Note: the PDK is modified. The flow below ran on ASAP7 with modified .lib files, in which the cells' delays, pin capacitances and power were randomly rescaled. The results are therefore not those of the original ASAP7. The other PDK files (.lef, .gds, wire RC) are unchanged.

<file path="src/rtl/uart_tx_arbiter.sv">
// Two-source byte arbiter feeding one UART transmitter: round-robin between packets,
// grant held for a whole packet, per-byte completion watchdog.
//   state  | meaning
//   IDLE   | choose a source; the grant and its ready pulse happen in this cycle
//   LAUNCH | one-cycle start pulse to the transmitter
//   WAIT   | wait for tx_done, with the timeout counter running
//   GAP    | one quiet cycle so the transmitter can re-arm
module uart_tx_arbiter #(
  parameter int unsigned TIMEOUT_CYCLES = 4096
) (
  input  logic       clk,
  input  logic       rst,
  input  logic       s0_valid,
  input  logic [7:0] s0_byte,
  input  logic       s0_last,
  output logic       s0_ready,
  input  logic       s1_valid,
  input  logic [7:0] s1_byte,
  input  logic       s1_last,
  output logic       s1_ready,
  output logic       tx_dv,
  output logic [7:0] tx_byte,
  input  logic       tx_done,
  output logic       busy,
  output logic       owner,
  output logic       locked,
  output logic       err
);

  typedef enum logic [1:0] {IDLE, LAUNCH, WAIT, GAP} state_e;

  localparam logic [15:0] CNT_LAST = 16'(TIMEOUT_CYCLES - 1);

  state_e      state_q, state_d;
  logic        rr_q, rr_d;
  logic        owner_q, owner_d;
  logic        locked_q, locked_d;
  logic        last_q, last_d;
  logic [7:0]  tx_byte_q, tx_byte_d;
  logic [15:0] cnt_q, cnt_d;

  logic        gnt_vld;
  logic        gnt_idx;

  // While a packet is open, only its owner can be granted.
  always_comb begin
    gnt_vld = 1'b0;
    gnt_idx = owner_q;
    if (locked_q) begin
      gnt_vld = owner_q ? s1_valid : s0_valid;
    end else if (s0_valid && s1_valid) begin
      gnt_vld = 1'b1;
      gnt_idx = rr_q;
    end else if (s0_valid) begin
      gnt_vld = 1'b1;
      gnt_idx = 1'b0;
    end else if (s1_valid) begin
      gnt_vld = 1'b1;
      gnt_idx = 1'b1;
    end
  end

  always_comb begin
    state_d   = state_q;
    rr_d      = rr_q;
    owner_d   = owner_q;
    locked_d  = locked_q;
    last_d    = last_q;
    tx_byte_d = tx_byte_q;
    cnt_d     = cnt_q;
    s0_ready  = 1'b0;
    s1_ready  = 1'b0;
    tx_dv     = 1'b0;
    err       = 1'b0;
    case (state_q)
      IDLE: begin
        if (gnt_vld) begin
          s0_ready  = ~gnt_idx;
          s1_ready  = gnt_idx;
          owner_d   = gnt_idx;
          tx_byte_d = gnt_idx ? s1_byte : s0_byte;
          last_d    = gnt_idx ? s1_last : s0_last;
          state_d   = LAUNCH;
        end
      end
      LAUNCH: begin
        tx_dv   = 1'b1;
        cnt_d   = 16'd0;
        state_d = WAIT;
      end
      WAIT: begin
        // A completion arriving on the timeout cycle still counts as success.
        if (tx_done) begin
          state_d = GAP;
          if (last_q) begin
            locked_d = 1'b0;
            rr_d     = ~owner_q;
          end else begin
            locked_d = 1'b1;
          end
        end else if (cnt_q == CNT_LAST) begin
          err      = 1'b1;
          locked_d = 1'b0;
          rr_d     = ~owner_q;
          state_d  = GAP;
        end else begin
          cnt_d = cnt_q + 16'd1;
        end
      end
      GAP: begin
        state_d = IDLE;
      end
      default: begin
        state_d = IDLE;
      end
    endcase
    if (rst) begin
      s0_ready = 1'b0;
      s1_ready = 1'b0;
      tx_dv    = 1'b0;
      err      = 1'b0;
    end
  end

  always_ff @(posedge clk) begin
    if (rst) begin
      state_q   <= IDLE;
      rr_q      <= 1'b0;
      owner_q   <= 1'b0;
      locked_q  <= 1'b0;
      last_q    <= 1'b0;
      tx_byte_q <= 8'h00;
      cnt_q     <= 16'd0;
    end else begin
      state_q   <= state_d;
      rr_q      <= rr_d;
      owner_q   <= owner_d;
      locked_q  <= locked_d;
      last_q    <= last_d;
      tx_byte_q <= tx_byte_d;
      cnt_q     <= cnt_d;
    end
  end

  assign tx_byte = tx_byte_q;
  assign owner   = owner_q;
  assign locked  = locked_q;
  assign busy    = (state_q != IDLE) && !rst;

endmodule

</file>
<file path="config.mk">
export PLATFORM = asap7
export DESIGN_NAME = uart_tx_arbiter
export DESIGN_NICKNAME = d
export VERILOG_FILES = /design/src/rtl/uart_tx_arbiter.sv
export SDC_FILE = /design/constraint.sdc
export NUM_CORES = 1
export LEC_CHECK = 0
export ABC_AREA = 1
export BC_NLDM_LIB_FILES = /design/modified/asap7sc7p5t_AO_RVT_FF_nldm_211120.lib /design/modified/asap7sc7p5t_INVBUF_RVT_FF_nldm_220122.lib /design/modified/asap7sc7p5t_OA_RVT_FF_nldm_211120.lib /design/modified/asap7sc7p5t_SIMPLE_RVT_FF_nldm_211120.lib /design/modified/asap7sc7p5t_SEQ_RVT_FF_nldm_220123.lib
export BUFFER_PORTS_ARGS = -buffer_cell BUFx2_ASAP7_75t_R
export CAP_MARGIN = 10
export CORE_MARGIN = 1
export CORE_UTILIZATION = 60
export CORNER = BC
export DETAILED_ROUTE_END_ITERATION = 10
export GPL_ROUTABILITY_DRIVEN = 0
export PLACE_DENSITY = 0.85
export SYNTH_ARGS = -nofsm -noshare
export SYNTH_HDL_FRONTEND = slang
export SYNTH_SLANG_ARGS = --single-unit
export TNS_END_PERCENT = 50
</file>
<file path="constraint.sdc">
# times in ps, capacitances in fF
create_clock -name clk -period 195 [get_ports clk]
set_input_delay 39 -clock clk [delete_from_list [all_inputs] [get_ports clk]]
set_output_delay 39 -clock clk [all_outputs]
set_load 1 [all_outputs]
</file>
<file path="asap7_excerpts/config.mk">
# Excerpt of asap7/config.mk
# The design's config.mk overrides what is set with ?=.
export DONT_USE_CELLS          = *x1p*_ASAP7* *xp*_ASAP7*
export DONT_USE_CELLS          += SDF* ICG*
export PLACE_DENSITY ?= 0.60
export MIN_ROUTING_LAYER       ?= M2
export MIN_CLK_ROUTING_LAYER   ?= M4
export MAX_ROUTING_LAYER       ?= M7
</file>
<file path="asap7_excerpts/tech.lef">
# Excerpt of asap7/lef/asap7_tech_1x_201209.lef
LAYER M1
  TYPE ROUTING ;
  DIRECTION VERTICAL ;
  PITCH 0.036 ;
  WIDTH 0.018 ;
END M1
LAYER M2
  TYPE ROUTING ;
  DIRECTION HORIZONTAL ;
  WIDTH 0.018 ;
  PITCH 0.045 0.036 ;
END M2
LAYER M3
  TYPE ROUTING ;
  DIRECTION VERTICAL ;
  PITCH 0.036 ;
  WIDTH 0.018 ;
END M3
LAYER M4
  TYPE ROUTING ;
  DIRECTION HORIZONTAL ;
  PITCH 0.048 ;
  WIDTH 0.024 ;
END M4
LAYER M5
  TYPE ROUTING ;
  DIRECTION VERTICAL ;
  PITCH 0.048 ;
  WIDTH 0.024 ;
END M5
LAYER M6
  TYPE ROUTING ;
  DIRECTION HORIZONTAL ;
  PITCH 0.064 ;
  WIDTH 0.032 ;
END M6
LAYER M7
  TYPE ROUTING ;
  DIRECTION VERTICAL ;
  PITCH 0.064 ;
  WIDTH 0.032 ;
  TYPE ROUTING ;
  DIRECTION VERTICAL ;
END M7
# Excerpt of asap7/lef/asap7sc7p5t_28_R_1x_220121a.lef
SITE asap7sc7p5t
  CLASS CORE ;
  SIZE 0.054 BY 0.270 ;
END asap7sc7p5t
</file>
<file path="asap7_excerpts/setRC.tcl">
# Excerpt of asap7/setRC.tcl
# Resistance in kohm and capacitance in fF, per um of wire. Final timing uses extracted values instead.
set_layer_rc -layer M2 -resistance 4.62311E-02 -capacitance 1.84542E-01
set_layer_rc -layer M3 -resistance 3.63251E-02 -capacitance 1.53955E-01
set_layer_rc -layer M4 -resistance 2.03083E-02 -capacitance 1.89434E-01
set_layer_rc -layer M5 -resistance 1.93005E-02 -capacitance 1.71593E-01
set_layer_rc -layer M6 -resistance 1.18619E-02 -capacitance 1.76146E-01
set_layer_rc -layer M7 -resistance 1.25311E-02 -capacitance 1.47030E-01
set_wire_rc -signal -resistance 3.23151E-02 -capacitance 1.73323E-01
set_wire_rc -clock -resistance 5.13971E-02 -capacitance 1.44549E-01
</file>
<file path="asap7_excerpts/modified/cells.lib">
/* Modified .lib (not the original ASAP7 values) */
/* Excerpt of the modified library that the flow read. Cells: for some kinds of gate, the type with
   the most instances after synthesis of run 1. Some cells of the worst setup path after synthesis
   of run 1 are included. Delay tables are given for some arcs of that path, cut to the rows and
   columns near its slews and loads. Further tables are examples, with their first few index points
   only. Units and nominal conditions, the same in each file, are given once. Other cells,
   attributes and tables are omitted. */
/* /design/modified/asap7sc7p5t_AO_RVT_FF_nldm_211120.lib (modified) */
library (asap7sc7p5t_AO_RVT_FF_nldm_211120) {
  delay_model : table_lookup;
  capacitive_load_unit (1,ff);
  leakage_power_unit : "1pW";
  time_unit : "1ps";
  voltage_unit : "1V";
  nom_voltage : 0.77;
  lu_table_template (delay_template_7x7_x1) {
    variable_1 : input_net_transition;
    variable_2 : total_output_net_capacitance;
  }
  cell (AOI21x1_ASAP7_75t_R) {
    area : 0.11664;
    leakage_power () {
      value : 43.628;
    }
    pin (Y) {
      direction : output;
      function : "(!A1 * !B) + (!A2 * !B)";
      max_capacitance : 23.04;
      timing () {
        related_pin : "A1";
        timing_sense : negative_unate;
        timing_type : combinational;
        cell_rise (delay_template_7x7_x1) {
          index_1 ("5, 10, 20");
          index_2 ("0.36, 0.72, 1.44");
          values ( \
            "4.77451, 5.6035, 7.183", \
            "5.52668, 6.44826, 8.05512", \
            "6.55577, 7.61692, 9.51144" \
          );
        }
      }
    }
    pin (A1) {
      direction : input;
      capacitance : 1.25219;
    }
    pin (A2) {
      direction : input;
      capacitance : 1.10067;
    }
    pin (B) {
      direction : input;
      capacitance : 1.25404;
    }
  }
}
/* /design/modified/asap7sc7p5t_INVBUF_RVT_FF_nldm_220122.lib (modified) */
library (asap7sc7p5t_INVBUF_RVT_FF_nldm_211120) {
  lu_table_template (delay_template_7x7_x1) {
    variable_1 : input_net_transition;
    variable_2 : total_output_net_capacitance;
  }
  cell (BUFx2_ASAP7_75t_R) {
    area : 0.0729;
    leakage_power () {
      value : 71.3225;
    }
    pin (Y) {
      direction : output;
      function : "A";
      max_capacitance : 92.16;
      timing () {
        related_pin : "A";
        timing_sense : positive_unate;
        timing_type : combinational;
        cell_fall (delay_template_7x7_x1) {
          index_1 ("5, 10");
          index_2 ("5.76, 11.52");
          values ( \
            "13.4005, 18.1905", \
            "14.5116, 19.3001" \
          );
        }
      }
    }
    pin (A) {
      direction : input;
      capacitance : 0.669369;
    }
  }
  cell (INVx1_ASAP7_75t_R) {
    area : 0.04374;
    leakage_power () {
      value : 26.4191;
    }
    pin (Y) {
      direction : output;
      function : "!A";
      max_capacitance : 46.08;
      timing () {
        related_pin : "A";
        timing_sense : negative_unate;
        timing_type : combinational;
        cell_rise (delay_template_7x7_x1) {
          index_1 ("5, 10, 20");
          index_2 ("2.88, 5.76, 11.52");
          values ( \
            "8.75088, 14.799, 26.8888", \
            "10.0706, 16.1502, 28.2156", \
            "12.8594, 18.9423, 30.9694" \
          );
        }
      }
    }
    pin (A) {
      direction : input;
      capacitance : 1.00506;
    }
  }
}
/* /design/modified/asap7sc7p5t_OA_RVT_FF_nldm_211120.lib (modified) */
library (asap7sc7p5t_OA_RVT_FF_nldm_211120) {
  lu_table_template (delay_template_7x7_x1) {
    variable_1 : input_net_transition;
    variable_2 : total_output_net_capacitance;
  }
  power_lut_template (power_template_7x7_x1) {
    variable_1 : input_transition_time;
    variable_2 : total_output_net_capacitance;
  }
  cell (OAI21x1_ASAP7_75t_R) {
    area : 0.11664;
    leakage_power () {
      value : 51.2818;
    }
    pin (Y) {
      direction : output;
      function : "(!A1 * !A2) + (!B)";
      max_capacitance : 46.08;
      timing () {
        related_pin : "A1";
        timing_sense : negative_unate;
        timing_type : combinational;
        cell_rise (delay_template_7x7_x1) {
          index_1 ("5, 10, 20");
          index_2 ("0.72, 1.44");
          values ( \
            "4.19326, 5.24702", \
            "5.02124, 6.05847", \
            "6.40305, 7.68598" \
          );
        }
      }
      internal_power () {
        related_pin : "B";
        when : "(!A1 * A2)";
        rise_power (power_template_7x7_x1) {
          index_1 ("5, 10, 20");
          index_2 ("0.72, 1.44, 2.88");
          values ( \
            "0.614213, 0.62609, 0.642608", \
            "0.599985, 0.607151, 0.622294", \
            "0.600155, 0.605593, 0.61126" \
          );
        }
      }
    }
    pin (A1) {
      direction : input;
      capacitance : 1.21443;
    }
    pin (A2) {
      direction : input;
      capacitance : 1.05734;
    }
    pin (B) {
      direction : input;
      capacitance : 1.35131;
    }
  }
}
/* /design/modified/asap7sc7p5t_SIMPLE_RVT_FF_nldm_211120.lib (modified) */
library (asap7sc7p5t_SIMPLE_RVT_FF_nldm_250407) {
  lu_table_template (delay_template_7x7) {
    variable_1 : input_net_transition;
    variable_2 : total_output_net_capacitance;
  }
  power_lut_template (power_template_7x7) {
    variable_1 : input_transition_time;
    variable_2 : total_output_net_capacitance;
  }
  cell (AND3x1_ASAP7_75t_R) {
    area : 0.08748;
    cell_leakage_power : 51.5858;
    leakage_power () {
      value : 51.5858;
    }
    pin (Y) {
      direction : output;
      function : "(A * B * C)";
      max_capacitance : 46.08;
    }
    pin (A) {
      direction : input;
      capacitance : 0.986516;
    }
    pin (B) {
      direction : input;
      capacitance : 0.924795;
    }
    pin (C) {
      direction : input;
      capacitance : 0.97458;
    }
  }
  cell (AND4x1_ASAP7_75t_R) {
    area : 0.10206;
    pin (Y) {
      direction : output;
      function : "(A * B * C * D)";
      max_capacitance : 46.08;
      timing () {
        related_pin : "A";
        timing_sense : positive_unate;
        timing_type : combinational;
        cell_rise (delay_template_7x7) {
          index_1 ("10, 20");
          index_2 ("0.72, 1.44");
          values ( \
            "16.3554, 18.6915", \
            "18.4543, 20.7797" \
          );
        }
      }
    }
    pin (A) {
      direction : input;
      capacitance : 0.992961;
    }
    pin (B) {
      direction : input;
      capacitance : 0.926927;
    }
    pin (C) {
      direction : input;
      capacitance : 0.924288;
    }
    pin (D) {
      direction : input;
      capacitance : 0.951385;
    }
  }
  cell (NAND2x1_ASAP7_75t_R) {
    area : 0.08748;
    cell_leakage_power : 56.2276;
    leakage_power () {
      value : 56.2276;
    }
    pin (Y) {
      direction : output;
      function : "(!A) + (!B)";
      max_capacitance : 46.08;
      timing () {
        related_pin : "A";
        timing_sense : negative_unate;
        timing_type : combinational;
        cell_fall (delay_template_7x7) {
          index_1 ("20, 40");
          index_2 ("1.44, 2.88, 5.76");
          values ( \
            "6.68657, 9.06276, 13.3094", \
            "7.97391, 10.8376, 15.6852" \
          );
        }
      }
    }
    pin (A) {
      direction : input;
      capacitance : 1.49978;
    }
    pin (B) {
      direction : input;
      capacitance : 1.50196;
    }
  }
  cell (NOR2x1_ASAP7_75t_R) {
    area : 0.08748;
    cell_leakage_power : 42.6618;
    leakage_power () {
      value : 42.6618;
    }
    pin (Y) {
      direction : output;
      function : "(!A * !B)";
      max_capacitance : 46.08;
      timing () {
        related_pin : "B";
        timing_sense : negative_unate;
        timing_type : combinational;
        cell_rise (delay_template_7x7) {
          index_1 ("20, 40");
          index_2 ("1.44, 2.88, 5.76");
          values ( \
            "11.0693, 15.2226, 22.1915", \
            "14.0484, 19.4715, 27.9838" \
          );
        }
      }
      internal_power () {
        related_pin : "B";
        rise_power (power_template_7x7) {
          index_1 ("5, 10");
          index_2 ("0.72, 1.44, 2.88");
          values ( \
            "0.710988, 0.727419, 0.740634", \
            "0.69272, 0.706346, 0.724303" \
          );
        }
      }
    }
    pin (A) {
      direction : input;
      capacitance : 1.20928;
    }
    pin (B) {
      direction : input;
      capacitance : 1.22565;
    }
  }
  cell (OR2x2_ASAP7_75t_R) {
    area : 0.08748;
    cell_leakage_power : 59.8074;
    leakage_power () {
      value : 59.8074;
    }
    pin (Y) {
      direction : output;
      function : "(A) + (B)";
      max_capacitance : 92.16;
      timing () {
        related_pin : "A";
        timing_sense : positive_unate;
        timing_type : combinational;
        cell_rise (delay_template_7x7) {
          index_1 ("5, 10, 20");
          index_2 ("1.44, 2.88, 5.76");
          values ( \
            "10.4271, 12.1465, 15.1775", \
            "11.5664, 13.2813, 16.318", \
            "13.7137, 15.4286, 18.4572" \
          );
        }
      }
    }
    pin (A) {
      direction : input;
      capacitance : 0.861179;
    }
    pin (B) {
      direction : input;
      capacitance : 0.858063;
    }
  }
  cell (XNOR2x2_ASAP7_75t_R) {
    area : 0.16038;
    cell_leakage_power : 137.385;
    leakage_power () {
      value : 137.385;
    }
    pin (Y) {
      direction : output;
      function : "(A * B) + (!A * !B)";
      max_capacitance : 92.16;
      timing () {
        related_pin : "A";
        timing_sense : non_unate;
        timing_type : combinational;
        cell_rise (delay_template_7x7) {
          index_1 ("5, 10, 20");
          index_2 ("1.44, 2.88, 5.76");
          values ( \
            "19.6985, 21.8526, 25.7198", \
            "20.7962, 22.9553, 26.8187", \
            "22.7173, 24.8737, 28.747" \
          );
        }
      }
    }
    pin (A) {
      direction : input;
      capacitance : 1.60172;
    }
    pin (B) {
      direction : input;
      capacitance : 1.50122;
    }
  }
}
/* /design/modified/asap7sc7p5t_SEQ_RVT_FF_nldm_220123.lib (modified) */
library (asap7sc7p5t_SEQ_RVT_FF_nldm_220123) {
  lu_table_template (delay_template_7x7) {
    variable_1 : input_net_transition;
    variable_2 : total_output_net_capacitance;
  }
  power_lut_template (passive_power_template_7x1) {
    variable_1 : input_transition_time;
  }
  cell (DFFHQNx1_ASAP7_75t_R) {
    area : 0.2916;
    leakage_power () {
      value : 106.996;
    }
    pin (QN) {
      direction : output;
      function : "IQN";
      max_capacitance : 46.08;
      timing () {
        related_pin : "CLK";
        timing_sense : non_unate;
        timing_type : rising_edge;
        cell_rise (delay_template_7x7) {
          index_1 ("5, 10");
          index_2 ("0.72, 1.44");
          values ( \
            "21.9407, 24.106", \
            "22.9631, 25.1025" \
          );
        }
      }
    }
    pin (CLK) {
      direction : input;
      capacitance : 0.762135;
      internal_power () {
        when : "(!D * !QN)";
        fall_power (passive_power_template_7x1) {
          index_1 ("5, 10");
          values ( \
            "0.759136, 0.753008" \
          );
        }
      }
    }
    pin (D) {
      direction : input;
      capacitance : 0.907171;
    }
    ff (IQN,IQNN) {
      clocked_on : "CLK";
      next_state : "!D";
    }
  }
}
</file>
(results with the modified .lib)
### Cells and area after synthesis of run 1, for the excerpt's cell types

Instances and area:

| cell type | count | area (um2) |
|---|---|---|
| DFFHQNx1 | 30 | 8.748 |
| INVx1 | 28 | 1.225 |
| OAI21x1 | 25 | 2.916 |
| NOR2x1 | 22 | 1.925 |
| NAND2x1 | 20 | 1.750 |
| AOI21x1 | 8 | 0.933 |
| AND3x1 | 5 | 0.437 |
| BUFx2 | 5 | 0.364 |
| XNOR2x2 | 3 | 0.481 |
| OR2x2 | 2 | 0.175 |
| AND4x1 | 1 | 0.102 |
| other types (18) | 79 | 9.812 |
| total | 228 | 28.868 |

### Slew, load and delay along the worst setup path after synthesis of run 1

No wires, ideal clock.

| start of the path | value |
|---|---|
| path type | input -> output |
| input arrival | 39.0 ps |

Arc by arc:

| cell type | pins | edge in and out | input transition (ps) | fanout | load capacitance (fF) | cell delay (ps) | arrival at the output (ps) |
|---|---|---|---|---|---|---|---|
| BUFx2 | A -> Y | fall -> fall | 0.0 | 8 | 8.49 | 14.6 | 53.6 |
| INVx1 | A -> Y | fall -> rise | 16.4 | 7 | 8.02 | 22.7 | 76.2 |
| NAND2x1 | A -> Y | rise -> fall | 39.8 | 5 | 5.18 | 14.7 | 90.9 |
| NOR2x1 | B -> Y | fall -> rise | 20.6 | 2 | 2.34 | 13.8 | 104.7 |
| AND4x1 | A -> Y | rise -> rise | 18.4 | 1 | 1.00 | 19.0 | 123.7 |

| end of the path | value |
|---|---|
| data arrival time | 123.7 ps |
| required time | 156.0 ps |
| slack | 32.3 ps |

(results with the modified .lib)
==> flow_summary.html, run 1 <==
<table>
<tr><th>Metric</th><th>Value</th></tr>
<tr><th colspan="2">Clock tree</th></tr>
<tr><td>CTS sink count</td><td>30</td></tr>
<tr><td>Number of clock buffers inserted by TritonCTS</td><td>5</td></tr>
<tr><td>Maximum clock path buffer count</td><td>2</td></tr>
<tr><td>Clock Pin Slew Worst Setup and Hold Paths</td><td>about 20 ps</td></tr>
<tr><td>Clock tree from TritonCTS</td><td>done</td></tr>
<tr><td>Number of H-tree branching levels</td><td>2</td></tr>
<tr><td>Clock latency of the later-clocked register in the worst-skew pair</td><td>28 ps</td></tr>
<tr><td>Buffer cell driving the clock tree root</td><td>BUFx2_ASAP7_75t_R</td></tr>
<tr><th colspan="2">Power and ir drop</th></tr>
<tr><td>Ratio of total power to cell area</td><td>19500 nW/um^2</td></tr>
<tr><td>Leakage Power</td><td>13.4 nW</td></tr>
<tr><td>Max IR drop VDD</td><td>around 4.2 mV</td></tr>
<tr><th colspan="2">GRT</th></tr>
<tr><td>Largest net degree at the start of global routing</td><td>17</td></tr>
<tr><td>Wire length of the first global-routing pass</td><td>between 800 and 900 um</td></tr>
<tr><td>Number of global-route vias before repair</td><td>just under 2000</td></tr>
<tr><td>GRT Total Usage</td><td>under 10%</td></tr>
<tr><td>Total congestion overflow after global routing</td><td>0</td></tr>
<tr><th colspan="2">Timing</th></tr>
<tr><td>Final-report hold violation count</td><td>0</td></tr>
<tr><td>Final Slew Violations</td><td>0</td></tr>
<tr><td>Final Cycle Share</td><td>between 90 and 100%</td></tr>
<tr><td>Worst rel slew slack</td><td>roughly four fifths</td></tr>
<tr><td>Summed negative setup slack over all endpoints</td><td>0 ps</td></tr>
<tr><td>Setup repair after global routing missed its margin</td><td>no</td></tr>
<tr><td>Tmin final</td><td>around 190 ps</td></tr>
<tr><td>Layout Skew</td><td>3.46 ps</td></tr>
<tr><td>Max Fclk</td><td>between 5000 and 6000 MHz</td></tr>
<tr><td>Number of failing setup endpoints in the final timing report</td><td>0</td></tr>
<tr><td>Slew of the pin with the lowest slew margin</td><td>between 60 and 70 ps</td></tr>
<tr><th colspan="2">Critical path</th></tr>
<tr><td>Critical path data required time</td><td>156 ps</td></tr>
<tr><td>Cell-by-cell listing of the critical path</td><td>NOR2x1 &gt; OAI21x1 &gt; NAND3x1 &gt; INVx2 &gt; NAND2x1 &gt; NOR2x1 &gt; BUFx2</td></tr>
<tr><td>Startpoint type of the worst setup path</td><td>flop</td></tr>
<tr><td>Slowest stage cell on the critical path</td><td>DFFHQNx1_ASAP7_75t_R</td></tr>
<tr><td>Origin of the critical flop-to-flop path</td><td>cnt_q[8]</td></tr>
<tr><td>CP dominant cell by count</td><td>NOR2x1_ASAP7_75t_R</td></tr>
<tr><td>Critical path capture point type</td><td>output pin</td></tr>
<tr><td>Crit Path Max Fanout</td><td>9</td></tr>
<tr><td>Kind of critical path</td><td>flop to output pin</td></tr>
<tr><td>Critical Path AT</td><td>between 100 and 150 ps</td></tr>
<tr><td>Worst-case reg-to-reg path depth</td><td>9</td></tr>
<tr><td>Longest individual stage delay on the worst path</td><td>38 ps</td></tr>
<tr><td>Setup slack of the worst register-to-register path</td><td>31 ps</td></tr>
<tr><td>Critical register-to-register path endpoint</td><td>cnt_q[3]</td></tr>
<tr><th colspan="2">Min path</th></tr>
<tr><td>Critical hold path startpoint</td><td>s0_last</td></tr>
<tr><td>Worst Hold End</td><td>last_q</td></tr>
<tr><td>Hold path cells</td><td>3</td></tr>
<tr><td>Worst min-delay path class</td><td>input pin to flop</td></tr>
<tr><th colspan="2">Placement</th></tr>
<tr><td>Total cell area at the placement stage</td><td>roughly 32 um^2</td></tr>
<tr><td>Port-buffer cells</td><td>37</td></tr>
<tr><td>Estimated wirelength of the detail-placed design</td><td>slightly below 400 um</td></tr>
<tr><th colspan="2">Yosys</th></tr>
<tr><td>Fraction of synthesis flops using an asynchronous set or reset pin</td><td>0%</td></tr>
<tr><td>Proportion of synthesized chip area in sequential cells</td><td>a little under a third</td></tr>
<tr><td>Unique cell type count in the Yosys netlist</td><td>29</td></tr>
<tr><td>Top FF cell, synth</td><td>DFFHQNx1_ASAP7_75t_R</td></tr>
<tr><td>Most numerous cell in the Yosys netlist</td><td>DFFHQNx1_ASAP7_75t_R</td></tr>
<tr><td>Syn. warnings</td><td>1</td></tr>
<tr><td>Fraction of synthesized cell area taken by the top area cell type</td><td>a little under a third</td></tr>
<tr><td>Top cells by instance count after synthesis</td><td>DFFHQNx1_ASAP7_75t_R, INVx1_ASAP7_75t_R, OAI21x1_ASAP7_75t_R, NOR2x1_ASAP7_75t_R, NAND2x1_ASAP7_75t_R</td></tr>
<tr><td>Cell area after synthesis</td><td>28.9 um^2</td></tr>
<tr><td>Net count after synthesis</td><td>about 250</td></tr>
<tr><td>Register bit total from synthesis</td><td>30</td></tr>
<tr><td>Cells after Synth</td><td>approximately 230</td></tr>
<tr><td>Synthesized area divided by synthesized cell count</td><td>0.127 um^2</td></tr>
<tr><td>Main area contributors after synthesis</td><td>DFFHQNx1_ASAP7_75t_R, OAI21x1_ASAP7_75t_R, OAI22x1_ASAP7_75t_R</td></tr>
<tr><td>Leading area contributor after synthesis</td><td>DFFHQNx1_ASAP7_75t_R</td></tr>
<tr><th colspan="2">Run status</th></tr>
<tr><td>Status</td><td>finished, final reports clean</td></tr>
<tr><th colspan="2">Die</th></tr>
<tr><td># IOs</td><td>38</td></tr>
<tr><td>Die Ht</td><td>8.94 um</td></tr>
<tr><td>Die area</td><td>79.9 um^2</td></tr>
<tr><td>Placeable core area</td><td>46.3 um^2</td></tr>
<tr><td>Number of core rows</td><td>25</td></tr>
<tr><td>Horizontal extent of the die</td><td>just under 9 um</td></tr>
<tr><td>Starting utilization of the core area</td><td>between 60 and 70%</td></tr>
<tr><th colspan="2">Finish</th></tr>
<tr><td>Total inserted antenna cells</td><td>0</td></tr>
<tr><td>Net count reported at finish</td><td>291</td></tr>
<tr><td>Filler Cell Count</td><td>around 240</td></tr>
<tr><td>Final Instance Area</td><td>~33 um^2</td></tr>
<tr><td>Seq. cell area</td><td>~9 um^2</td></tr>
<tr><td>Area taken by multi-input logic gates</td><td>roughly 18 um^2</td></tr>
<tr><td>Area grow syn2layout</td><td>15.1%</td></tr>
<tr><td>Proportion of layout cells with a drive suffix above 1</td><td>between 30% and 40%</td></tr>
<tr><th colspan="2">Routing</th></tr>
<tr><td>Final routed wirelength across all metal layers</td><td>497 um</td></tr>
<tr><td>Via-per-instance ratio</td><td>approximately 6.4</td></tr>
<tr><td>Remaining antenna violation count after routing</td><td>0</td></tr>
<tr><td>First-pass DRT Iterations</td><td>4</td></tr>
<tr><td>DRC violations left</td><td>0</td></tr>
<tr><td>Average wire per standard cell</td><td>around 1.6 um</td></tr>
<tr><td>Initial drt markers</td><td>25</td></tr>
<tr><td>Vias after detailed routing</td><td>between 2000 and 2500</td></tr>
<tr><th colspan="2">Job</th></tr>
<tr><td>Max-capacitance violation count</td><td>0</td></tr>
</table>
critical path: cells and delay by family (launching register included):
kind	cells	cell delay, ps
flip-flops	1	38
buffers and inverters	2	24
AO/OA/AOI/OAI	1	7
AND/OR/NAND/NOR	4	51
logic make-up (layout without fill, tap and decap cells):
logic type             after synthesis  after routing  synth area share, %
flip-flops                          30             30                 30.3
AO/OA/AOI/OAI                       77             77                 31.4
buffers and inverters               41             82                 8.38
XOR/XNOR                             5              5                 2.78
AND/OR/NAND/NOR                     75             75                 27.1
what timing repair did:
| action | 4_1_cts | 5_1_grt |
|---|---|---|
| gates resized for setup | 0 | 2 |
| endpoints found under the setup margin | 1 | 3 |
| gates cloned | 0 | 0 |
| hold buffers | 0 | 0 |
| setup buffers | 1 | 0 |
registers in the layout (all words and copies together) (netlist names):
register / cells
locked: 1
cnt_q: 16
state_q: 2
rr_q: 1
tx_byte: 8
owner: 1
last_q: 1
power by group:
part           leakage (nW)  internal [mW]  total, mW  switching [mW]
Sequential             3.52          0.264      0.281          0.0178
Combinational          9.52         0.0847      0.180          0.0948
Clock                 0.365         0.0794      0.188           0.109
layout make-up:
| type | instances | area share (%) |
|---|---|---|
| inverters | 31 | 4.30 |
| flip-flops and latches | 30 | 26.4 |
| multi-input cells | 157 | 53.3 |
| clock buffers | 7 | 1.80 |
| repair buffers | 43 | 9.70 |
| clock inverters | 1 | 0.176 |
| well taps | 50 | 4.39 |
through the flow:
stage                     hold slack, ps  total power, mW  instances  worst slack, ps  util, %
after floorplan                     21.8            0.426        228             32.3        -
after global placement              22.6            0.466        310             27.4     70.1
after detailed placement            22.6            0.468        310             24.7     70.1
after CTS                           16.9            0.651        319             5.55     71.7
after global routing                15.8            0.666        319             1.53     71.8
final                               17.9            0.649        319             6.30     71.8
metal layers:
layer | wire, um | GRT usage, % | vias to the layer above
M4 | 41 | 3.57 | 33
M5 | 29 | 4.29 | 0
M3 | 240 | 16.4 | 99
M1 | - | - | 831
M2 | 186 | 17.2 | 1084
M6 | 0 | 0 | 0
M7 | 0 | 0 | -
cell usage in the layout, fill, tap and decap left out, types with 2 or more instances in the layout:
cell / n
XOR2x2_ASAP7_75t_R: 2
NAND3x1_ASAP7_75t_R: 6
NOR2x1_ASAP7_75t_R: 22
XNOR2x2_ASAP7_75t_R: 3
INVx2_ASAP7_75t_R: 4
AOI21x1_ASAP7_75t_R: 8
AND3x1_ASAP7_75t_R: 5
NAND2x2_ASAP7_75t_R: 4
NOR2x2_ASAP7_75t_R: 7
OR2x2_ASAP7_75t_R: 2
OAI22x1_ASAP7_75t_R: 16
NAND2x1_ASAP7_75t_R: 20
DFFHQNx1_ASAP7_75t_R: 29
AND2x4_ASAP7_75t_R: 3
AO21x1_ASAP7_75t_R: 7
INVx1_ASAP7_75t_R: 27
BUFx3_ASAP7_75t_R: 7
OA21x2_ASAP7_75t_R: 18
BUFx2_ASAP7_75t_R: 42
AND2x2_ASAP7_75t_R: 4
OAI21x1_ASAP7_75t_R: 25
how the worst max path moves through the flow:
| stage | startpoint | slack (ps) | cells past startpoint | endpoint |
|---|---|---|---|---|
| 6_report | locked | 6 | 7 | s1_ready |
| 5_1_grt | locked | 2 | 7 | s1_ready |
| 4_1_cts | owner | 6 | 8 | s1_ready |
| 3_5_place_dp | state_q[0] | 25 | 6 | err |
| 3_3_place_gp | state_q[0] | 27 | 6 | err |
| 2_1_floorplan | rst | 32 | 5 | err |
Power figures use the tool's default switching activity.
==> run 2: changes to the inputs <==
--- a/config.mk
+++ b/config.mk
@@ -9,12 +9,15 @@
 export BC_NLDM_LIB_FILES = /design/modified/asap7sc7p5t_AO_RVT_FF_nldm_211120.lib /design/modified/asap7sc7p5t_INVBUF_RVT_FF_nldm_220122.lib /design/modified/asap7sc7p5t_OA_RVT_FF_nldm_211120.lib /design/modified/asap7sc7p5t_SIMPLE_RVT_FF_nldm_211120.lib /design/modified/asap7sc7p5t_SEQ_RVT_FF_nldm_220123.lib
 export BUFFER_PORTS_ARGS = -buffer_cell BUFx2_ASAP7_75t_R
 export CAP_MARGIN = 10
+export CELL_PAD_IN_SITES_DETAIL_PLACEMENT = 0
+export CELL_PAD_IN_SITES_GLOBAL_PLACEMENT = 1
+export CORE_ASPECT_RATIO = 0.9
 export CORE_MARGIN = 1
-export CORE_UTILIZATION = 60
+export CORE_UTILIZATION = 48
 export CORNER = BC
 export DETAILED_ROUTE_END_ITERATION = 10
 export GPL_ROUTABILITY_DRIVEN = 0
-export PLACE_DENSITY = 0.85
+export PLACE_DENSITY_LB_ADDON = 0.1
 export SYNTH_ARGS = -nofsm -noshare
 export SYNTH_HDL_FRONTEND = slang
 export SYNTH_SLANG_ARGS = --single-unit
(results with the modified .lib)
==> flow_summary.html, run 2 (synthesis results as in run 1) <==
<table>
<tr><th>Metric</th><th>Value</th></tr>
<tr><th colspan="2">Finish</th></tr>
<tr><td>Net count reported at finish</td><td>between 200 and 300</td></tr>
<tr><td>Commonest non-fill, non-tap cell in the layout</td><td>BUFx2_ASAP7_75t_R</td></tr>
<tr><td>Total inserted antenna cells</td><td>0</td></tr>
<tr><td>Flip-flop count of the largest register after layout</td><td>16</td></tr>
<tr><td>Util after Layout</td><td>around three fifths</td></tr>
<tr><td>Final Instance Area</td><td>roughly 34 um^2</td></tr>
<tr><td>Top register by number of flip-flops</td><td>cnt_q</td></tr>
<tr><td>Seq. cell area</td><td>8.76 um^2</td></tr>
<tr><td>Most used cells in the layout excluding fill and tap cells</td><td>BUFx2_ASAP7_75t_R, DFFHQNx1_ASAP7_75t_R, INVx1_ASAP7_75t_R</td></tr>
<tr><td>Proportion of layout cells with a drive suffix above 1</td><td>37.5%</td></tr>
<tr><td>Area taken by multi-input logic gates</td><td>about 18 um^2</td></tr>
<tr><td>Area grow syn2layout</td><td>16.2%</td></tr>
<tr><td>Filler Cell Count</td><td>between 300 and 400</td></tr>
<tr><th colspan="2">Critical path</th></tr>
<tr><td>Startpoint type of the worst setup path</td><td>flop</td></tr>
<tr><td>Critical path data required time</td><td>roughly 160 ps</td></tr>
<tr><td>Setup slack of the worst register-to-register path</td><td>32 ps</td></tr>
<tr><td>Critical Path AT</td><td>between 100 and 150 ps</td></tr>
<tr><td>Critical path capture point type</td><td>output pin</td></tr>
<tr><td>Crit Path Max Fanout</td><td>5</td></tr>
<tr><td>Kind of critical path</td><td>flop to output pin</td></tr>
<tr><th colspan="2">Run status</th></tr>
<tr><td>Status</td><td>finished, final reports clean</td></tr>
<tr><th colspan="2">Min path</th></tr>
<tr><td>Worst min-delay path class</td><td>input pin to flop</td></tr>
<tr><th colspan="2">Die</th></tr>
<tr><td>Die area</td><td>95.2 um^2</td></tr>
<tr><td>Placeable core area</td><td>~57 um^2</td></tr>
<tr><td># IOs</td><td>38</td></tr>
<tr><td>Horizontal extent of the die</td><td>10.2 um</td></tr>
<tr><td>Die Ht</td><td>9.36 um</td></tr>
<tr><td>Number of core rows</td><td>26</td></tr>
<tr><td>Starting utilization of the core area</td><td>50.8%</td></tr>
<tr><th colspan="2">Power and ir drop</th></tr>
<tr><td>Max IR drop VDD</td><td>roughly 6.6 mV</td></tr>
<tr><td>Switching Share</td><td>about a third</td></tr>
<tr><td>Clock network fraction of total power</td><td>between 30% and 40%</td></tr>
<tr><td>P_int</td><td>approximately 0.48 mW</td></tr>
<tr><td>Switching power of the nets</td><td>between 0.2 and 0.25 mW</td></tr>
<tr><td>Reg power frac</td><td>roughly 40%</td></tr>
<tr><td>Ratio of total power to cell area</td><td>about 21000 nW/um^2</td></tr>
<tr><td>Gate power share</td><td>around a quarter</td></tr>
<tr><td>Leakage Power</td><td>about 14 nW</td></tr>
<tr><th colspan="2">Clock tree</th></tr>
<tr><td>Number of clock buffers inserted by TritonCTS</td><td>5</td></tr>
<tr><td>Clock Pin Slew Worst Setup and Hold Paths</td><td>around 22 ps</td></tr>
<tr><td>Buffer cell driving the clock tree root</td><td>BUFx2_ASAP7_75t_R</td></tr>
<tr><td>Clock latency of the later-clocked register in the worst-skew pair</td><td>about 28 ps</td></tr>
<tr><td>Number of H-tree branching levels</td><td>2</td></tr>
<tr><td>Maximum clock path buffer count</td><td>2</td></tr>
<tr><td>Quantity of hold-fixing buffers added after cts</td><td>0</td></tr>
<tr><td>CTS sink count</td><td>30</td></tr>
<tr><td>Clock tree from TritonCTS</td><td>done</td></tr>
<tr><th colspan="2">Routing</th></tr>
<tr><td>First-pass DRT Iterations</td><td>2</td></tr>
<tr><td>Vias after detailed routing</td><td>between 1500 and 2000</td></tr>
<tr><td>Via-per-instance ratio</td><td>6.14</td></tr>
<tr><td>Final routed wirelength across all metal layers</td><td>approximately 500 um</td></tr>
<tr><td>Remaining antenna violation count after routing</td><td>0</td></tr>
<tr><td>DRC violations left</td><td>0</td></tr>
<tr><td>Initial drt markers</td><td>16</td></tr>
<tr><td>Average wire per standard cell</td><td>between 1.5 and 2 um</td></tr>
<tr><th colspan="2">Placement</th></tr>
<tr><td>Total cell area at the placement stage</td><td>~33 um^2</td></tr>
<tr><td>Worst slack after detailed placement</td><td>between 20 and 30 ps</td></tr>
<tr><td>Estimated wirelength of the detail-placed design</td><td>389 um</td></tr>
<tr><td>Port-buffer cells</td><td>37</td></tr>
<tr><th colspan="2">Timing</th></tr>
<tr><td>Layout Skew</td><td>approximately 3.0 ps</td></tr>
<tr><td>Worst rel slew slack</td><td>around three quarters</td></tr>
<tr><td>Final Slew Violations</td><td>0</td></tr>
<tr><td>Final-report hold violation count</td><td>0</td></tr>
<tr><td>Slew of the pin with the lowest slew margin</td><td>73.9 ps</td></tr>
<tr><td>Smallest hold slack</td><td>16.7 ps</td></tr>
<tr><td>Setup WS post-layout</td><td>6.25 ps</td></tr>
<tr><td>Setup repair after global routing missed its margin</td><td>no</td></tr>
<tr><td>Max Fclk</td><td>5300 MHz</td></tr>
<tr><td>Number of failing setup endpoints in the final timing report</td><td>0</td></tr>
<tr><td>Final Cycle Share</td><td>a little under 100%</td></tr>
<tr><td>Tmin final</td><td>roughly 190 ps</td></tr>
<tr><td>Summed negative setup slack over all endpoints</td><td>0 ps</td></tr>
<tr><th colspan="2">GRT</th></tr>
<tr><td>Wire length of the first global-routing pass</td><td>836 um</td></tr>
<tr><td>Total congestion overflow after global routing</td><td>0</td></tr>
<tr><td>Largest net degree at the start of global routing</td><td>17</td></tr>
<tr><td>GRT Total Usage</td><td>6.88%</td></tr>
<tr><td>Number of global-route vias before repair</td><td>approximately 2000</td></tr>
<tr><th colspan="2">Job</th></tr>
<tr><td>Max-capacitance violation count</td><td>0</td></tr>
</table>
## run 2: cell types whose count changed in the layout (fill, tap and decap cells not counted), sizes merged
| cell | delta |
|---|---|
| INV | +1 |
| BUF | -1 |
## run 2: timing repair
item	4_1_cts	5_1_grt
endpoints found under the hold margin	0	0
endpoints found under the setup margin	1	2
gates cloned	0	0
resized for setup	0	1
setup buffers	1	0
## run 2: path summary, 6_finish.rpt
kind              cells after the start          to        from
setup / recovery                      6         err  state_q[0]
hold / removal                        3  tx_byte[5]  s0_byte[5]
setup reg to reg                      8   cnt_q[15]    cnt_q[8]
hold reg to reg                       1  tx_byte[4]  tx_byte[4]
## run 2: per-layer routing
metal / GRT usage [%] / part of all wire [%] / routed length (um)
M4: 3.29 / 7.7 / 39
M3: 13.2 / 46 / 231
M5: 2.01 / 3.0 / 15
M2: 15.2 / 43 / 217
M6: 0 / 0 / 0
M7: 0 / 0 / 0
## run 2: cell type report
type | count | area share [%]
clock buffer | 6 | 2.39
clock inverter | 2 | 0.348
inverter | 31 | 4.22
multi-input combinational | 157 | 52.8
sequential | 30 | 26.1
tap | 52 | 4.52
timing repair buffer | 43 | 9.61
## run 2: power by group through the flow
stage	sequential, mW	combinational [mW]	clock (mW)
after detailed placement	0.290	0.178	0
after CTS	0.281	0.180	0.253
after global routing	0.282	0.185	0.258
after global placement	0.290	0.177	0
after floorplan	0.288	0.138	0
final	0.281	0.178	0.250
## run 2: critical path, cell delays in order, from the launching register on
cell and delay, ps:
DFFHQNx1_ASAP7_75t_R 36, INVx1_ASAP7_75t_R 18, NOR2x2_ASAP7_75t_R 12, NAND2x1_ASAP7_75t_R 13, NOR2x1_ASAP7_75t_R 15, AND4x1_ASAP7_75t_R 18, BUFx2_ASAP7_75t_R 9
## run 2: stage by stage
stage | cells | total power [mW]
4_1_cts | 321 | 0.713
3_5_place_dp | 312 | 0.468
5_1_grt | 321 | 0.726
6_report | 321 | 0.709
2_1_floorplan | 228 | 0.426
3_3_place_gp | 312 | 0.468
==> run 3: changes to the inputs <==
--- a/config.mk
+++ b/config.mk
@@ -7,15 +7,15 @@
 export LEC_CHECK = 0
 export ABC_AREA = 1
 export BC_NLDM_LIB_FILES = /design/modified/asap7sc7p5t_AO_RVT_FF_nldm_211120.lib /design/modified/asap7sc7p5t_INVBUF_RVT_FF_nldm_220122.lib /design/modified/asap7sc7p5t_OA_RVT_FF_nldm_211120.lib /design/modified/asap7sc7p5t_SIMPLE_RVT_FF_nldm_211120.lib /design/modified/asap7sc7p5t_SEQ_RVT_FF_nldm_220123.lib
-export BUFFER_PORTS_ARGS = -buffer_cell BUFx2_ASAP7_75t_R
 export CAP_MARGIN = 10
 export CELL_PAD_IN_SITES_DETAIL_PLACEMENT = 0
 export CELL_PAD_IN_SITES_GLOBAL_PLACEMENT = 1
 export CORE_ASPECT_RATIO = 0.9
 export CORE_MARGIN = 1
-export CORE_UTILIZATION = 48
+export CORE_UTILIZATION = 53
 export CORNER = BC
 export DETAILED_ROUTE_END_ITERATION = 10
+export DONT_BUFFER_PORTS = 1
 export GPL_ROUTABILITY_DRIVEN = 0
 export PLACE_DENSITY_LB_ADDON = 0.1
 export SYNTH_ARGS = -nofsm -noshare
(results with the modified .lib)
==> flow_summary.html, run 3 (synthesis results as in run 1) <==
<table>
<tr><th>Metric</th><th>Value</th></tr>
<tr><th colspan="2">GRT</th></tr>
<tr><td>Largest net degree at the start of global routing</td><td>18</td></tr>
<tr><td>Total congestion overflow after global routing</td><td>0</td></tr>
<tr><td>Wire length of the first global-routing pass</td><td>815 um</td></tr>
<tr><td>Number of global-route vias before repair</td><td>1851</td></tr>
<tr><td>GRT Total Usage</td><td>under 10%</td></tr>
<tr><th colspan="2">Critical path</th></tr>
<tr><td>Critical register-to-register path endpoint</td><td>cnt_q[11]</td></tr>
<tr><td>Origin of the critical flop-to-flop path</td><td>cnt_q[0]</td></tr>
<tr><td>Critical path destination</td><td>s0_ready</td></tr>
<tr><td>Kind of critical path</td><td>flop to output pin</td></tr>
<tr><td>Critical path data required time</td><td>roughly 160 ps</td></tr>
<tr><td>Worst-case reg-to-reg path depth</td><td>8</td></tr>
<tr><td>Critical Path AT</td><td>between 100 and 150 ps</td></tr>
<tr><td>Startpoint type of the worst setup path</td><td>flop</td></tr>
<tr><td>Critical path launch point</td><td>owner</td></tr>
<tr><td>Crit Path Max Fanout</td><td>9</td></tr>
<tr><td>Critical path capture point type</td><td>output pin</td></tr>
<tr><td>Setup slack of the worst register-to-register path</td><td>39 ps</td></tr>
<tr><th colspan="2">Power and ir drop</th></tr>
<tr><td>Ratio of total power to cell area</td><td>about 20000 nW/um^2</td></tr>
<tr><td>Clock network fraction of total power</td><td>a little under a third</td></tr>
<tr><td>Reg power frac</td><td>between 40% and 50%</td></tr>
<tr><td>Switching power of the nets</td><td>0.220 mW</td></tr>
<tr><td>P_int</td><td>about 0.39 mW</td></tr>
<tr><td>Switching Share</td><td>a little over a third</td></tr>
<tr><td>Max IR drop VDD</td><td>between 4 and 5 mV</td></tr>
<tr><td>Leakage Power</td><td>around 12 nW</td></tr>
<tr><td>Gate power share</td><td>a little under a quarter</td></tr>
<tr><th colspan="2">Timing</th></tr>
<tr><td>Setup repair after global routing missed its margin</td><td>no</td></tr>
<tr><td>Final Slew Violations</td><td>0</td></tr>
<tr><td>Final-report hold violation count</td><td>0</td></tr>
<tr><td>Worst rel slew slack</td><td>roughly three quarters</td></tr>
<tr><td>Number of failing setup endpoints in the final timing report</td><td>0</td></tr>
<tr><td>Tmin final</td><td>between 150 and 200 ps</td></tr>
<tr><td>Setup WS post-layout</td><td>approximately 11 ps</td></tr>
<tr><td>Max Fclk</td><td>roughly 5400 MHz</td></tr>
<tr><td>Summed negative setup slack over all endpoints</td><td>0 ps</td></tr>
<tr><td>Final Cycle Share</td><td>94.5%</td></tr>
<tr><td>Slew of the pin with the lowest slew margin</td><td>approximately 74 ps</td></tr>
<tr><td>Layout Skew</td><td>roughly 3.4 ps</td></tr>
<tr><th colspan="2">Finish</th></tr>
<tr><td>Area grow syn2layout</td><td>4.75%</td></tr>
<tr><td>Filler Cell Count</td><td>about 290</td></tr>
<tr><td>Flip-flop count of the largest register after layout</td><td>16</td></tr>
<tr><td>Net count reported at finish</td><td>about 250</td></tr>
<tr><td>Total inserted antenna cells</td><td>0</td></tr>
<tr><td>Filler-free cell count of the finished design</td><td>279</td></tr>
<tr><td>Top register by number of flip-flops</td><td>cnt_q</td></tr>
<tr><td>Most used cells in the layout excluding fill and tap cells</td><td>DFFHQNx1_ASAP7_75t_R, INVx1_ASAP7_75t_R, OAI21x1_ASAP7_75t_R</td></tr>
<tr><td>Commonest non-fill, non-tap cell in the layout</td><td>DFFHQNx1_ASAP7_75t_R</td></tr>
<tr><td>Proportion of layout cells with a drive suffix above 1</td><td>between 20% and 30%</td></tr>
<tr><td>Util after Layout</td><td>between 50% and 60%</td></tr>
<tr><th colspan="2">Routing</th></tr>
<tr><td>Average wire per standard cell</td><td>between 1.5 and 2 um</td></tr>
<tr><td>First-pass DRT Iterations</td><td>2</td></tr>
<tr><td>Remaining antenna violation count after routing</td><td>0</td></tr>
<tr><td>DRC violations left</td><td>0</td></tr>
<tr><td>WL M2</td><td>about 190 um</td></tr>
<tr><td>Initial drt markers</td><td>17</td></tr>
<tr><td>Routed length on M3</td><td>237 um</td></tr>
<tr><td>Routed wire length on M4</td><td>50 um</td></tr>
<tr><td>Via-per-instance ratio</td><td>between 6 and 7</td></tr>
<tr><td>Final routed wirelength across all metal layers</td><td>roughly 500 um</td></tr>
<tr><td>Vias after detailed routing</td><td>1871</td></tr>
<tr><th colspan="2">Clock tree</th></tr>
<tr><td>Clock Pin Slew Worst Setup and Hold Paths</td><td>23 ps</td></tr>
<tr><td>Maximum clock path buffer count</td><td>2</td></tr>
<tr><td>CTS sink count</td><td>30</td></tr>
<tr><td>Buffer cell driving the clock tree root</td><td>BUFx2_ASAP7_75t_R</td></tr>
<tr><td>Quantity of hold-fixing buffers added after cts</td><td>0</td></tr>
<tr><td>Clock latency of the later-clocked register in the worst-skew pair</td><td>approximately 29 ps</td></tr>
<tr><td>Gates resized, CTS repair</td><td>0</td></tr>
<tr><td>Number of H-tree branching levels</td><td>2</td></tr>
<tr><td>Number of clock buffers inserted by TritonCTS</td><td>5</td></tr>
<tr><td>Clock tree from TritonCTS</td><td>done</td></tr>
<tr><th colspan="2">Die</th></tr>
<tr><td>Starting utilization of the core area</td><td>55.4%</td></tr>
<tr><td>Number of core rows</td><td>25</td></tr>
<tr><td>Placeable core area</td><td>52.1 um^2</td></tr>
<tr><td>Die area</td><td>between 80 and 90 um^2</td></tr>
<tr><td>Die Ht</td><td>roughly 9.0 um</td></tr>
<tr><td>Horizontal extent of the die</td><td>9.78 um</td></tr>
<tr><td># IOs</td><td>38</td></tr>
<tr><th colspan="2">Placement</th></tr>
<tr><td>Estimated wirelength of the detail-placed design</td><td>just under 400 um</td></tr>
<tr><td>Worst slack after detailed placement</td><td>31.3 ps</td></tr>
<tr><td>Port-buffer cells</td><td>0</td></tr>
<tr><td>Dpl cells</td><td>270</td></tr>
<tr><th colspan="2">Job</th></tr>
<tr><td>Max-capacitance violation count</td><td>0</td></tr>
<tr><th colspan="2">Run status</th></tr>
<tr><td>Status</td><td>finished, final reports clean</td></tr>
<tr><th colspan="2">Min path</th></tr>
<tr><td>Worst min-delay path class</td><td>input pin to flop</td></tr>
</table>
[run 3: cell types whose count changed in the layout (fill, tap and decap cells not counted), sizes merged]
cell	before	now
BUF	49	9
[run 3: layout make-up]
class / instances / area (um^2) / share of cell area (%)
inverter: 31 / 1.41 / 4.68
tap: 50 / 1.46 / 4.82
multi-input combinational: 157 / 17.7 / 58.5
clock buffer: 6 / 0.510 / 1.69
sequential: 30 / 8.75 / 28.9
clock inverter: 2 / 0.146 / 0.482
timing repair buffer: 3 / 0.262 / 0.868
[run 3: power by group through the flow]
stage,registers [mW],clock network [mW],logic [mW]
after floorplan,0.288,0,0.138
after global placement,0.290,0,0.140
after detailed placement,0.290,0,0.142
after CTS,0.281,0.192,0.144
after global routing,0.282,0.198,0.149
final,0.281,0.189,0.143
[run 3: worst min-delay path by stage]
stage / from / endpoint / slack (ps) / depth (start not counted)
after global routing: s0_byte[7] / tx_byte[7] / 7 / 2
after CTS: rst / tx_byte[7] / 7 / 1
after detailed placement: last_q / last_q / 23 / 1
after global placement: tx_byte[0] / tx_byte[0] / 23 / 1
final: s0_byte[3] / tx_byte[3] / 8 / 2
after floorplan: last_q / last_q / 22 / 1
[run 3: through the flow]
stage / hold WS (ps) / cell area (um^2) / total power, mW
6_report: 7.70 / 30.2 / 0.613
5_1_grt: 7.16 / 30.2 / 0.629
4_1_cts: 6.86 / 30.2 / 0.617
3_5_place_dp: 22.6 / 29.5 / 0.432
3_3_place_gp: 22.5 / 29.5 / 0.430
2_1_floorplan: 21.8 / 28.9 / 0.426
[run 3: layer usage]
layer,track usage [%],part of all wire [%],up-vias
M7,0,0,-
M6,0,0,0
M5,2.05,3.2,0
M4,3.95,10,19
M3,14.9,47,80
M2,14.4,39,1021
M1,-,-,751
[run 3: worst max-delay path: stages (launching register included)]
cell and delay [ps]:
DFFHQNx1_ASAP7_75t_R 36, INVx1_ASAP7_75t_R 12, OAI21x1_ASAP7_75t_R 6, OAI21x1_ASAP7_75t_R 7
NAND3x1_ASAP7_75t_R 12, INVx2_ASAP7_75t_R 14, NAND2x1_ASAP7_75t_R 17, NOR2x1_ASAP7_75t_R 11
[run 3: timing repair]
item,4_1_cts,5_1_grt
hold endpoints to repair,0,0
setup buffers,1,0
endpoints found under the setup margin,1,0
